$ cat config.mk
export PLATFORM = asap7
export DESIGN_NAME = hazard_scoreboard
export DESIGN_NICKNAME = d
export VERILOG_FILES = /design/src/rtl/hazard_pkg.sv /design/src/rtl/hazard_sb_regfile.sv /design/src/rtl/hazard_scoreboard.sv
export SDC_FILE = /design/constraint.sdc
export NUM_CORES = 1
export LEC_CHECK = 0
export BUFFER_PORTS_ARGS = -buffer_cell BUFx2_ASAP7_75t_R
export CAP_MARGIN = 0
export CORE_MARGIN = 0.75
export CORE_UTILIZATION = 35
export CORNER = TC
export CTS_BUF_LIST = BUFx8_ASAP7_75t_R BUFx16f_ASAP7_75t_R
export DETAILED_ROUTE_END_ITERATION = 10
export PLACE_DENSITY = 0.55
export SETUP_SLACK_MARGIN = 20.0
export SLEW_MARGIN = 25
export SYNTH_ARGS = -nofsm -noshare
export SYNTH_HDL_FRONTEND = slang
export SYNTH_SLANG_ARGS = --single-unit
$ cat constraint.sdc
# times in ps, capacitances in fF
create_clock -name clk -period 471 [get_ports clk]
set_clock_uncertainty 10 [all_clocks]
set_input_delay 94.2 -clock clk [delete_from_list [all_inputs] [get_ports clk]]
set_output_delay 94.2 -clock clk [all_outputs]
set_load 3 [all_outputs]
$ cat src/rtl/hazard_pkg.sv
// hazard_pkg: shared definitions for the hazard scoreboard.
//   REG_AW_DEF     : default register address width (32 architectural regs).
//   X0             : hard-wired zero register index; never pending, never a hazard.
//   stall_reason_e : why ID is being held, in priority order, for debug/assertions.
package hazard_pkg;

  localparam int REG_AW_DEF = 5;

  localparam logic [REG_AW_DEF-1:0] X0 = '0;

  typedef enum logic [2:0] {
    SR_NONE      = 3'd0,
    SR_LOAD_USE  = 3'd1,
    SR_RAW_PEND  = 3'd2,
    SR_WAW_PEND  = 3'd3,
    SR_CAP_FULL  = 3'd4
  } stall_reason_e;

endpackage

$ cat src/rtl/hazard_sb_regfile.sv
// hazard_sb_regfile: per-register pending bit-vector for long-latency producers.
// Ports:
//   clk, rst_n     : clock, asynchronous active-low reset (clears all bits).
//   set_en_i/idx_i : mark a register pending at the next edge.
//   clr_en_i/idx_i : mark a register complete at the next edge.
//   pending_o      : current pending vector; bit 0 (x0) is always 0.
// When set and clear target the same register in one cycle, the set wins.
module hazard_sb_regfile
  import hazard_pkg::*;
#(
  parameter int NUM_REGS = 32,
  parameter int REG_AW   = REG_AW_DEF
) (
  input  logic                clk,
  input  logic                rst_n,
  input  logic                set_en_i,
  input  logic [REG_AW-1:0]   set_idx_i,
  input  logic                clr_en_i,
  input  logic [REG_AW-1:0]   clr_idx_i,
  output logic [NUM_REGS-1:0] pending_o
);

  localparam logic [REG_AW-1:0] RX0 = REG_AW'(X0);

  logic [NUM_REGS-1:0] pend_q;
  logic [NUM_REGS-1:0] pend_d;

  always_comb begin
    pend_d = pend_q;
    // Clear first so that a same-cycle set of the same register overrides it.
    if (clr_en_i && (clr_idx_i != RX0)) pend_d[clr_idx_i] = 1'b0;
    if (set_en_i && (set_idx_i != RX0)) pend_d[set_idx_i] = 1'b1;
    pend_d[0] = 1'b0;
  end

  always_ff @(posedge clk or negedge rst_n) begin
    if (!rst_n) pend_q <= '0;
    else        pend_q <= pend_d;
  end

  assign pending_o = pend_q;

endmodule

$ cat src/rtl/hazard_scoreboard.sv
// hazard_scoreboard: ID/EX hazard unit with a pending-register scoreboard for
// variable-latency producers, an outstanding-op limit, WAW detection, the
// classic load-use check and branch-flush arbitration.
// Ports:
//   clk, rst_n              : clock, asynchronous active-low reset.
//   id_*                    : instruction currently in ID (sources, dest, kind).
//   ex_mem_read, ex_rd      : load in EX (single-cycle load-use case).
//   wb_done, wb_rd          : a long-latency op completes this cycle.
//   branch_flush            : taken branch/jump resolved in EX.
//   pc_write_en, if_id_write_en : front-end hold (low while stalled).
//   if_id_flush, id_ex_flush     : squash IF/ID, bubble into ID/EX.
//   busy                    : registered, any long-latency op outstanding.
// Optional: define HAZARD_PERF_CNT_EN to add stall_cycles[31:0] and
// flush_count[31:0] free-running (wrapping) event counters.
module hazard_scoreboard
  import hazard_pkg::*;
#(
  parameter int NUM_REGS        = 32,
  parameter int REG_AW          = REG_AW_DEF,
  parameter int MAX_OUTSTANDING = 4,
  parameter int CNT_W           = 3
) (
  input  logic              clk,
  input  logic              rst_n,
  input  logic              id_valid,
  input  logic [REG_AW-1:0] id_rs1,
  input  logic [REG_AW-1:0] id_rs2,
  input  logic              id_uses_rs1,
  input  logic              id_uses_rs2,
  input  logic [REG_AW-1:0] id_rd,
  input  logic              id_rd_we,
  input  logic              id_long_lat,
  input  logic              ex_mem_read,
  input  logic [REG_AW-1:0] ex_rd,
  input  logic              wb_done,
  input  logic [REG_AW-1:0] wb_rd,
  input  logic              branch_flush,
  output logic              pc_write_en,
  output logic              if_id_write_en,
  output logic              if_id_flush,
  output logic              id_ex_flush,
  output logic              busy
`ifdef HAZARD_PERF_CNT_EN
  ,
  output logic [31:0]       stall_cycles,
  output logic [31:0]       flush_count
`endif
);

  if (REG_AW != $clog2(NUM_REGS)) begin : g_bad_aw
    $error("hazard_scoreboard: REG_AW must equal clog2(NUM_REGS)");
  end
  if (MAX_OUTSTANDING < 1) begin : g_bad_max
    $error("hazard_scoreboard: MAX_OUTSTANDING must be at least 1");
  end
  if (CNT_W < $clog2(MAX_OUTSTANDING + 1)) begin : g_bad_cnt
    $error("hazard_scoreboard: CNT_W too narrow for MAX_OUTSTANDING");
  end

  localparam logic [REG_AW-1:0] RX0     = REG_AW'(X0);
  localparam logic [CNT_W-1:0]  CNT_MAX = CNT_W'(MAX_OUTSTANDING);

  logic [NUM_REGS-1:0] pend;
  logic [CNT_W-1:0]    out_q, out_d;
  logic                busy_q, busy_d;

  logic          rs1_live, rs2_live;
  logic          load_use_hit, raw_pend_hit, waw_hit, cap_hit;
  logic          flush_eff;
  logic          stall;
  logic          issue, complete;
  stall_reason_e reason;

  // A source only matters if the instruction reads it and it is not x0.
  assign rs1_live = id_uses_rs1 && (id_rs1 != RX0);
  assign rs2_live = id_uses_rs2 && (id_rs2 != RX0);

  assign load_use_hit = ex_mem_read && (ex_rd != RX0) &&
                        ((rs1_live && (ex_rd == id_rs1)) ||
                         (rs2_live && (ex_rd == id_rs2)));
  // A register completing this cycle still reads as pending: no same-cycle
  // forward from the long-latency writeback path.
  assign raw_pend_hit = (rs1_live && pend[id_rs1]) || (rs2_live && pend[id_rs2]);
  assign waw_hit      = id_rd_we && (id_rd != RX0) && pend[id_rd];
  assign cap_hit      = id_long_lat && (out_q == CNT_MAX);

  // While in reset the front end runs freely and nothing is flushed.
  assign flush_eff = rst_n && branch_flush;

  always_comb begin
    reason = SR_NONE;
    if (rst_n && id_valid && !branch_flush) begin
      if (load_use_hit)      reason = SR_LOAD_USE;
      else if (raw_pend_hit) reason = SR_RAW_PEND;
      else if (waw_hit)      reason = SR_WAW_PEND;
      else if (cap_hit)      reason = SR_CAP_FULL;
    end
  end

  assign stall = (reason != SR_NONE);

  assign pc_write_en    = !stall;
  assign if_id_write_en = !stall;
  assign id_ex_flush    = stall || flush_eff;
  assign if_id_flush    = flush_eff;

  // Long ops writing x0 or nothing are untracked and take no slot.
  assign issue    = id_valid && !stall && !branch_flush && id_long_lat &&
                    id_rd_we && (id_rd != RX0);
  // Completion of a register that is not pending is a protocol error: ignored.
  assign complete = wb_done && (wb_rd != RX0) && pend[wb_rd];

  hazard_sb_regfile #(
    .NUM_REGS (NUM_REGS),
    .REG_AW   (REG_AW)
  ) u_sb (
    .clk       (clk),
    .rst_n     (rst_n),
    .set_en_i  (issue),
    .set_idx_i (id_rd),
    .clr_en_i  (complete),
    .clr_idx_i (wb_rd),
    .pending_o (pend)
  );

  always_comb begin
    out_d = out_q;
    if (issue && !complete) begin
      if (out_q != CNT_MAX) out_d = out_q + CNT_W'(1);
    end else if (complete && !issue) begin
      if (out_q != '0) out_d = out_q - CNT_W'(1);
    end
    busy_d = (out_d != '0);
  end

  always_ff @(posedge clk or negedge rst_n) begin
    if (!rst_n) begin
      out_q  <= '0;
      busy_q <= 1'b0;
    end else begin
      out_q  <= out_d;
      busy_q <= busy_d;
    end
  end

  assign busy = busy_q;

`ifdef HAZARD_PERF_CNT_EN
  logic [31:0] stall_cycles_q, stall_cycles_d;
  logic [31:0] flush_count_q,  flush_count_d;

  always_comb begin
    stall_cycles_d = stall_cycles_q;
    flush_count_d  = flush_count_q;
    if (stall)     stall_cycles_d = stall_cycles_q + 32'd1;
    if (flush_eff) flush_count_d  = flush_count_q + 32'd1;
  end

  always_ff @(posedge clk or negedge rst_n) begin
    if (!rst_n) begin
      stall_cycles_q <= '0;
      flush_count_q  <= '0;
    end else begin
      stall_cycles_q <= stall_cycles_d;
      flush_count_q  <= flush_count_d;
    end
  end

  assign stall_cycles = stall_cycles_q;
  assign flush_count  = flush_count_q;
`endif

endmodule

==> flow_summary.ini, run 1 <==
[outcome]
outcome = complete, no violations

[final_layout]
drive_above_1_share_pct = 39.23
synthToLayoutAreaGrowth_pct = 20.36
antenna_cells = 0
regArea_um2 = 13.27
final_cell_area_um2 = 63.01
fill_cells = 780
multi_input_area_um2 = 34.10
final_cells = 633
nets = 577

[global_routing]
grt_overflow = 0
grt_max_degree = 37
grt_pass1_wl_mm = 2.277
first_global_vias = 4173
grt_usage_pct = 9.683

[cts]
clk_latency_ps = 49
cts_tree = built
cts.sinks = 35
path_clk_slew_ps = 15
cts_hold_buffers = 0
root_buffer = BUFx8
cts.path.max_buffers = 2
htreeDepth = 2
numCtsBuffers = 5

[setup_path]
path_cells = BUFx4f -> BUFx6f -> NAND2x2 -> OA211x2 -> AO32x1 -> AO21x1 -> OR2x2 -> OA211x2 -> OA21x2 -> OR3x1 -> BUFx3
critPathMaxFanout = 6
criticalPathCategory = in2out
r2r_setup_slack_ps = 58
cpMostUsedCell = OA211x2
slowest_delay_ps = 33
critPathCaptureType = primary output
cp-start-kind = input pin
path_buf_inv = 3
cp_slowest_cell = OA211x2
cp.required_ps = 367
path_delay_family = compound AO/OA/AOI/OAI gates
arrival_ps = 363

[logic_synthesis]
yosys.area_share.simple_pct = 25.20
syn_avg_cell_area_um2 = 0.1190
synth_area_um2 = 52.36
ys_top_cells_by_area = DFFASRHQNx1 (25%), AO21x1 (9.5%), OA211x2 (8.0%), OAI21x1 (6.7%), NAND2x1 (6.2%)
synth_top_cell_by_area = DFFASRHQNx1
synth_comb_area_leader = compound AO/OA/AOI/OAI gates
ys_ff_latch = 35
syn-instance-count = 440
async_flop_share_pct = 100.0
netlist_top_cells_count = AO21x1 (57), INVx1 (44), NAND2x1 (37)
yosysSeqAreaShare_pct = 25.34
synth_compound_area_share_pct = 35.90
synth_fa_ha_area_share_pct = 0.2506
synthFlopType = DFFASRHQNx1
ys_types = 38
synth_most_common_cell = AO21x1
ys_warn_count = 1
synthXorXnorAreaFrac_pct = 3.676
synth_top_area_share_pct = 25.34

[route]
via_per_inst = 7.487
ant_nets = 0
wl_m2_um = 612
m4_length_um = 129
first_iter_violations = 82
drt_wl_total_mm = 1.504
wl_m3_um = 742
routed-via-count = 4739
drtPass1Iterations = 3
drc = 0
routedWlPerCell_um = 2.376

[sta]
hold_viol_final = 0
fmax_ghz = 2.141
setup_viol = 0
min_period_ps = 467.1
drv_slew = 0
tns_ps = 0
worstMarginPinSlew_ps = 126.7
min_period_over_period_pct = 99.17
slew_headroom_pct = 60.40
rsz0062_at_grt = yes

[die]
initial_core_util_pct = 35.31
num_io_pins = 40
dieArea_um2 = 188.5
die_w_um = 13.73
core-area_um2 = 148.3
row_count = 45
fp.dieH_um = 13.73

[placed_design]
dp_cells = 613
gp_congestion = 0.6028
dp_hpwl_mm = 1.162
place_area_um2 = 60.17
port_buffers = 39

[power_and_ir_drop]
p_leak_nw = 47.97
swShare_pct = 37.24
p_int_w = 0.0002717
p_comb_share_pct = 45.9
worst_ir_drop_vdd_v = 0.001674
power_switching_w = 0.0001612
power_frac_clock_pct = 19.4
pwr-share-seq_pct = 34.8
p_per_area_nw_per_um2 = 6871

[flow_run]
cap_violations = 0

[worst_hold_path]
hp-class = reg2reg
==> worst min-delay path: stages, from the launching register on <==
cell         delay (ps)
DFFASRHQNx1          56
AO21x1               19
OAI21x1               8
==> metrics by stage <==
| step | utilization (%) | hold WS [ps] | total power [W] | setup slack, ps |
|---|---|---|---|---|
| 2_1_floorplan | - | 56.66 | 0.0002963 | 22.11 |
| 3_3_place_gp | 40.58 | 58.84 | 0.0003377 | -12.36 |
| 3_5_place_dp | 40.58 | 59.47 | 0.0003388 | -15.14 |
| 4_1_cts | 42.43 | 59.39 | 0.0004309 | 4.049 |
| 5_1_grt | 42.50 | 62.30 | 0.0004467 | -2.812 |
| 6_report | 42.50 | 58.73 | 0.0004330 | 3.922 |
==> routing by layer <==
layer  track usage, %  part of all wire, %  vias up
M7                  0                    0        -
M6                  0                    0        0
M5              1.576                  1.3        0
M4              2.236                  8.6       25
M3              19.81                   49      316
M2              23.15                   41     2656
M1                  -                    -     1742
==> worst paths after layout <==
| kind | start | end | cells past startpoint |
|---|---|---|---|
| max | id_rd[1] | id_ex_flush | 11 |
| min | u_sb.pending_o[14] | u_sb.pending_o[14] | 2 |
| max reg2reg | u_sb.pending_o[3] | out_q[2] | 11 |
| max in group asynchronous | rst_n | u_sb.pending_o[3] | 2 |
| min reg2reg | u_sb.pending_o[14] | u_sb.pending_o[14] | 2 |
| min in group asynchronous | rst_n | out_q[1] | 2 |
==> layout make-up <==
class	instances	area share, %
Clock inverter	1	0.06941
Inverter	45	3.193
Clock buffer	7	1.944
Multi-Input combinational cell	330	54.12
Sequential cell	35	21.06
Tie cell	35	2.429
Timing Repair Buffer	90	13.03
Tap cell	90	4.165
==> timing repair <==
| action | CTS | global route |
|---|---|---|
| cloned | 1 | 0 |
| endpoints found under the setup margin | 3 | 3 |
| setup buffers | 10 | 1 |
| resized for setup | 11 | 1 |
| pin swaps | 4 | 1 |
==> sequential cells by signal, summed over array words and instances (netlist names) <==
| signal | count |
|---|---|
| u_sb.pending_o | 31 |
| busy | 1 |
| out_q | 3 |
==> placed cells by master, fill, tap and decap left out, types with 2 or more instances in the layout <==
cell type,synthesis,final
AOI221x1,2,2
AND5x1,3,3
AO221x1,2,2
AOI22x1,2,2
AO32x1,5,5
AO222x2,2,2
AND4x1,3,3
XNOR2x2,11,11
AOI21x1,8,8
TIEHIx1,1,35
BUFx2,9,35
OR3x1,16,16
OR2x4,4,4
OA211x2,36,36
AND2x2,24,24
AND3x1,25,25
OA21x2,23,23
INVx2,1,3
OR2x2,3,3
DFFASRHQNx1,35,35
BUFx3,13,40
INVx1,44,43
OR4x1,12,12
AO22x1,3,3
BUFx6f,4,14
OAI21x1,30,30
OR4x2,4,4
NOR2x1,12,11
BUFx8,0,7
AO21x1,57,57
NAND2x1,37,37
==> power groups by stage <==
stage	clock network (W)	registers, W	logic (W)
after floorplan	0	0.000146	0.000151
after global placement	0	0.000155	0.000183
after detailed placement	0	0.000155	0.000184
after CTS	0.0000846	0.000150	0.000197
after global routing	0.0000874	0.000152	0.000207
final	0.0000838	0.000151	0.000199
==> cells by family (layout without fill, tap and decap cells) <==
group           after synthesis  in the layout
other cells                   1             35
xor+xnor                     12             12
buf+inv                      74            143
fa+ha+maj                     1              1
simple gates                144            144
compound gates              173            173
flops                        35             35
Note: power is estimated with default switching activity, not from simulation.
==> run 2, diff against run 1 <==
--- a/config.mk
+++ b/config.mk
@@ -7,6 +7,7 @@
 export LEC_CHECK = 0
 export BUFFER_PORTS_ARGS = -buffer_cell BUFx2_ASAP7_75t_R
 export CAP_MARGIN = 0
+export CORE_ASPECT_RATIO = 1.25
 export CORE_MARGIN = 0.75
 export CORE_UTILIZATION = 35
 export CORNER = TC
==> run 2 against run 1 <==
Effect of this change: count of clock-buffer cells in the layout fell by 2; combinational power barely moved; utilization grew 0.16 points; setup slack worse by 3.8 ps; maximum frequency is 0.81% lower; via count is 2.4% lower; critical path depth fell by 1; sequential power hardly changed; sequential cell count stayed put; global-route usage up 0.35 points; register-to-register slack got worse by 22 ps; critical path type is now reg2out.
==> flow_summary.ini, run 2 (synthesized netlist as in run 1, its figures left out) <==
[outcome]
outcome = complete, no violations

[setup_path]
critPathMaxFanout = 4
critPathCaptureType = primary output
slowest_delay_ps = 59
path_buf_inv = 2
cp-start-kind = flip-flop
arrival_ps = 367
rr_worst_depth = 12
path_delay_family = compound AO/OA/AOI/OAI gates
reg2reg_to = out_q[1]
r2r_setup_slack_ps = 36
cp.required_ps = 367
cp-startpoint = u_sb.pending_o[31]
path_cells = BUFx6f -> NAND2x2 -> OA211x2 -> AO32x1 -> AO21x1 -> OR2x2 -> OA211x2 -> OA21x2 -> OR3x1 -> BUFx3
criticalPathCategory = reg2out
cpMostUsedCell = OA211x2
timing.rr.start = u_sb.pending_o[17]
cp_slowest_cell = DFFASRHQNx1

[worst_hold_path]
holdPathEnd = u_sb.pending_o[14]
hp-class = reg2reg
hold_depth = 2
hp-start = u_sb.pending_o[14]

[die]
core-area_um2 = 147.3
fp.dieH_um = 15.17
initial_core_util_pct = 35.55
row_count = 50
dieArea_um2 = 188.7
die_w_um = 12.44
num_io_pins = 40

[placed_design]
place_area_um2 = 60.38
dp_hpwl_mm = 1.226
dp_cells = 622
port_buffers = 39
gp_congestion = 0.6223

[sta]
whs_ps = 61.16
setup_viol = 0
rsz0062_at_grt = yes
drv_slew = 0
slew_headroom_pct = 57.91
min_period_ps = 470.9
min_period_over_period_pct = 99.97
fmax_ghz = 2.124
worstMarginPinSlew_ps = 134.7
hold_viol_final = 0

[route]
drt_wl_total_mm = 1.522
ant_nets = 0
drc = 0
drtPass1Iterations = 3
via_per_inst = 7.252
routed-via-count = 4627
first_iter_violations = 113
routedWlPerCell_um = 2.386

[final_layout]
final_cell_mix = AO21x1 (57), INVx1 (43), NAND2x1 (37)
antenna_cells = 0
synthToLayoutAreaGrowth_pct = 19.97
layout_commonest_cell = AO21x1
largest_reg_flops = 31
final_cell_area_um2 = 62.81
drive_above_1_share_pct = 38.66
nets = 572
final_cells = 638

[cts]
cts_hold_buffers = 0
root_buffer = BUFx8
cts.sinks = 35
cts_tree = built
htreeDepth = 2
cts.path.max_buffers = 2
clk_latency_ps = 49
numCtsBuffers = 5
path_clk_slew_ps = 17

[power_and_ir_drop]
p_leak_nw = 47.39
worst_ir_drop_vdd_v = 0.001916
p_per_area_nw_per_um2 = 6741

[global_routing]
grt_overflow = 0
grt_max_degree = 36
grt_pass1_wl_mm = 2.296
first_global_vias = 4148
grt_usage_pct = 10.03

[flow_run]
cap_violations = 0
-- run 2: cell types whose count changed in the layout (fill, tap and decap cells not counted), sizes merged --
| cell | previous run | this run |
|---|---|---|
| BUF | 97 | 90 |
| INV | 46 | 48 |
-- run 2: cell type report --
type	instances	area (µm²)
Sequential cell	35	13.27
Inverter	45	1.997
Timing Repair Buffer	85	7.888
Clock buffer	5	0.8748
Tie cell	35	1.531
Clock inverter	3	0.2333
Tap cell	100	2.916
Multi-Input combinational cell	330	34.10
Fill cell	795	84.45
-- run 2: worst max-delay path by stage --
stage                              to  slack [ps]  depth (start not counted)
final                     id_ex_flush         0.1                         10
after global routing      id_ex_flush          -8                         10
after CTS                 id_ex_flush           1                         10
after detailed placement  id_ex_flush         -18                         10
after global placement    id_ex_flush         -15                         10
after floorplan           id_ex_flush          22                          9
-- run 2: power breakdown --
group | total [W] | switching (W) | internal [W]
combinational | 0.000199 | 0.0000926 | 0.000106
clock | 0.0000738 | 0.0000351 | 0.0000387
sequential | 0.000151 | 0.0000355 | 0.000116
-- run 2: layer usage --
metal / wire length, µm / global-route usage (%)
M7: 0 / 0
M4: 114 / 1.637
M2: 553 / 22.05
M5: 47 / 2.944
M3: 806 / 21.72
M6: 0 / 0
-- run 2: per-stage QoR --
| stage | TNS (ps) | setup WS (ps) | total power [W] | utilization [%] |
|---|---|---|---|---|
| 4_1_cts | 0 | 1.090 | 0.0004235 | 42.55 |
| 6_report | 0 | 0.1184 | 0.0004234 | 42.65 |
| 5_1_grt | -18.87 | -8.059 | 0.0004379 | 42.65 |
| 3_3_place_gp | -81.97 | -14.75 | 0.0003386 | 41.00 |
| 3_5_place_dp | -182.2 | -17.50 | 0.0003401 | 41.00 |
| 2_1_floorplan | 0 | 22.11 | 0.0002963 | - |
-- run 2: worst register-to-register path: stages, from the launching register on --
cell	delay (ps)
DFFASRHQNx1	84
AND2x2	36
AO21x1	23
AO222x2	40
OAI21x1	12
OA211x2	25
AO32x1	32
BUFx6f	22
BUFx3	23
NOR2x1	24
BUFx3	27
OR4x1	35
OA211x2	37
-- run 2: timing repair --
item / CTS / global route
gates resized for setup: 11 / 0
setup buffers: 7 / 1
pin swaps: 1 / 2
endpoints found under the hold margin: 0 / 0
endpoints found under the setup margin: 3 / 3
==> run 3, diff against run 2 <==
--- a/config.mk
+++ b/config.mk
@@ -9,11 +9,11 @@
 export CAP_MARGIN = 0
 export CORE_ASPECT_RATIO = 1.25
 export CORE_MARGIN = 0.75
-export CORE_UTILIZATION = 35
+export CORE_UTILIZATION = 61
 export CORNER = TC
 export CTS_BUF_LIST = BUFx8_ASAP7_75t_R BUFx16f_ASAP7_75t_R
 export DETAILED_ROUTE_END_ITERATION = 10
-export PLACE_DENSITY = 0.55
+export PLACE_DENSITY = 0.85
 export SETUP_SLACK_MARGIN = 20.0
 export SLEW_MARGIN = 25
 export SYNTH_ARGS = -nofsm -noshare
==> run 3 against run 2 <==
Effect of this change: the flow now finishes with violations (negative setup slack); global-route usage increased by 4.2 points; register-to-register slack worse by 9 ps; setup slack got worse by 4.4 ps; hold slack got worse by 1.9 ps; critical endpoint unchanged; largest cell class unchanged.
==> flow_summary.ini, run 3 (synthesized netlist as in run 1, its figures left out) <==
[cts]
htreeDepth = 2
path_clk_slew_ps = 15
root_buffer = BUFx8
cts.sinks = 35
cts.path.max_buffers = 2
clk_latency_ps = 49
cts_tree = built
cts_hold_buffers = 0
numCtsBuffers = 5

[sta]
setup_viol = 1
hold_viol_final = 0
worstMarginPinSlew_ps = 126.6
layout_setup_ws_ps = -4.281
fmax_ghz = 2.104
min_period_ps = 475.3
rsz0062_at_grt = yes
tns_ps = -4.281
slew_headroom_pct = 60.45
min_period_over_period_pct = 100.9
drv_slew = 0

[worst_hold_path]
hp-class = reg2reg
hold_depth = 2

[die]
initial_core_util_pct = 61.77
dieArea_um2 = 116.0
num_io_pins = 40
die_w_um = 9.786
row_count = 38
fp.dieH_um = 11.86
core-area_um2 = 84.77

[setup_path]
criticalPathCategory = reg2out
arrival_ps = 371
cp.required_ps = 367
cp-start-kind = flip-flop
rr_worst_depth = 12
critPathMaxFanout = 4
critPathCaptureType = primary output

[placed_design]
gp_congestion = 0.6082
dp_hpwl_mm = 1.059
place_ws_ps = -9.937
place_area_um2 = 59.27
port_buffers = 39
dp_cells = 592

[final_layout]
synthToLayoutAreaGrowth_pct = 16.96
final_cells = 607
antenna_cells = 0
nets = 565
final_cell_mix = AO21x1 (57), INVx1 (44), NAND2x1 (37)
final_cell_area_um2 = 61.24
largest_reg_flops = 31
drive_above_1_share_pct = 37.85
layout_commonest_cell = AO21x1

[global_routing]
grt_usage_pct = 14.20
first_global_vias = 4191
grt_pass1_wl_mm = 2.077
grt_max_degree = 37
grt_overflow = 0

[outcome]
outcome = complete, but fails checks
violations = negative setup slack

[power_and_ir_drop]
worst_ir_drop_vdd_v = 0.002814
p_per_area_nw_per_um2 = 6787
p_leak_nw = 45.88

[route]
ant_nets = 0
drc = 0
routed-via-count = 4604
drt_wl_total_mm = 1.337
via_per_inst = 7.585
drtPass1Iterations = 4
routedWlPerCell_um = 2.203
first_iter_violations = 117

[flow_run]
cap_violations = 0
run 3: per-stage QoR:
step / power, W / hold slack, ps / utilization [%]
floorplan: 0.0002963 / 56.66 / -
global placement: 0.0003299 / 58.42 / 69.92
global route: 0.0004264 / 62.28 / 72.24
finish: 0.0004156 / 59.25 / 72.24
CTS: 0.0004091 / 59.06 / 71.83
detailed placement: 0.0003334 / 59.35 / 69.92
run 3: layout make-up:
cell class	instances	area (µm²)
multi-input combinational	330	34.12
clock inverter	3	0.2333
sequential	35	13.27
tie	35	1.531
tap	76	2.216
clock buffer	5	0.8748
fill	497	23.53
inverter	45	1.983
timing repair buffer	78	7.013
run 3: report_power, final:
| part | switching, W | internal [W] |
|---|---|---|
| sequential | 0.0000367 | 0.000116 |
| combinational | 0.0000888 | 0.000101 |
| clock | 0.0000345 | 0.0000388 |
| total | 0.000160 | 0.000256 |
run 3: metal layers:
metal	track usage, %	wire length, µm
M2	29.00	418
M3	33.83	745
M4	2.564	144
M5	2.733	29
M6	0	0
M7	0	0
run 3: what timing repair did:
action                                  4_1_cts  5_1_grt
pin swaps                                     2        2
endpoints found under the setup margin        3        3
setup buffers                                 3        4
resized for setup                             7        0
run 3: worst paths after layout:
check | startpoint | to | slack [ps]
worst max-delay path | u_sb.pending_o[3] | id_ex_flush | -4
worst min-delay path | u_sb.pending_o[1] | u_sb.pending_o[1] | 59
worst max register to register | u_sb.pending_o[3] | out_q[2] | 27
worst min register to register | u_sb.pending_o[1] | u_sb.pending_o[1] | 59
max in group asynchronous | rst_n | u_sb.pending_o[11] | 351
min in group asynchronous | rst_n | busy | 61
run 3: critical path, cell delays in order, from the launching register on:
cell and delay, ps:
DFFASRHQNx1 77, BUFx3 28, NAND2x1 8, OA211x2 34
OR4x1 37, OA21x2 18, OA21x2 23, AO32x2 42
OR3x1 31, BUFx3 21
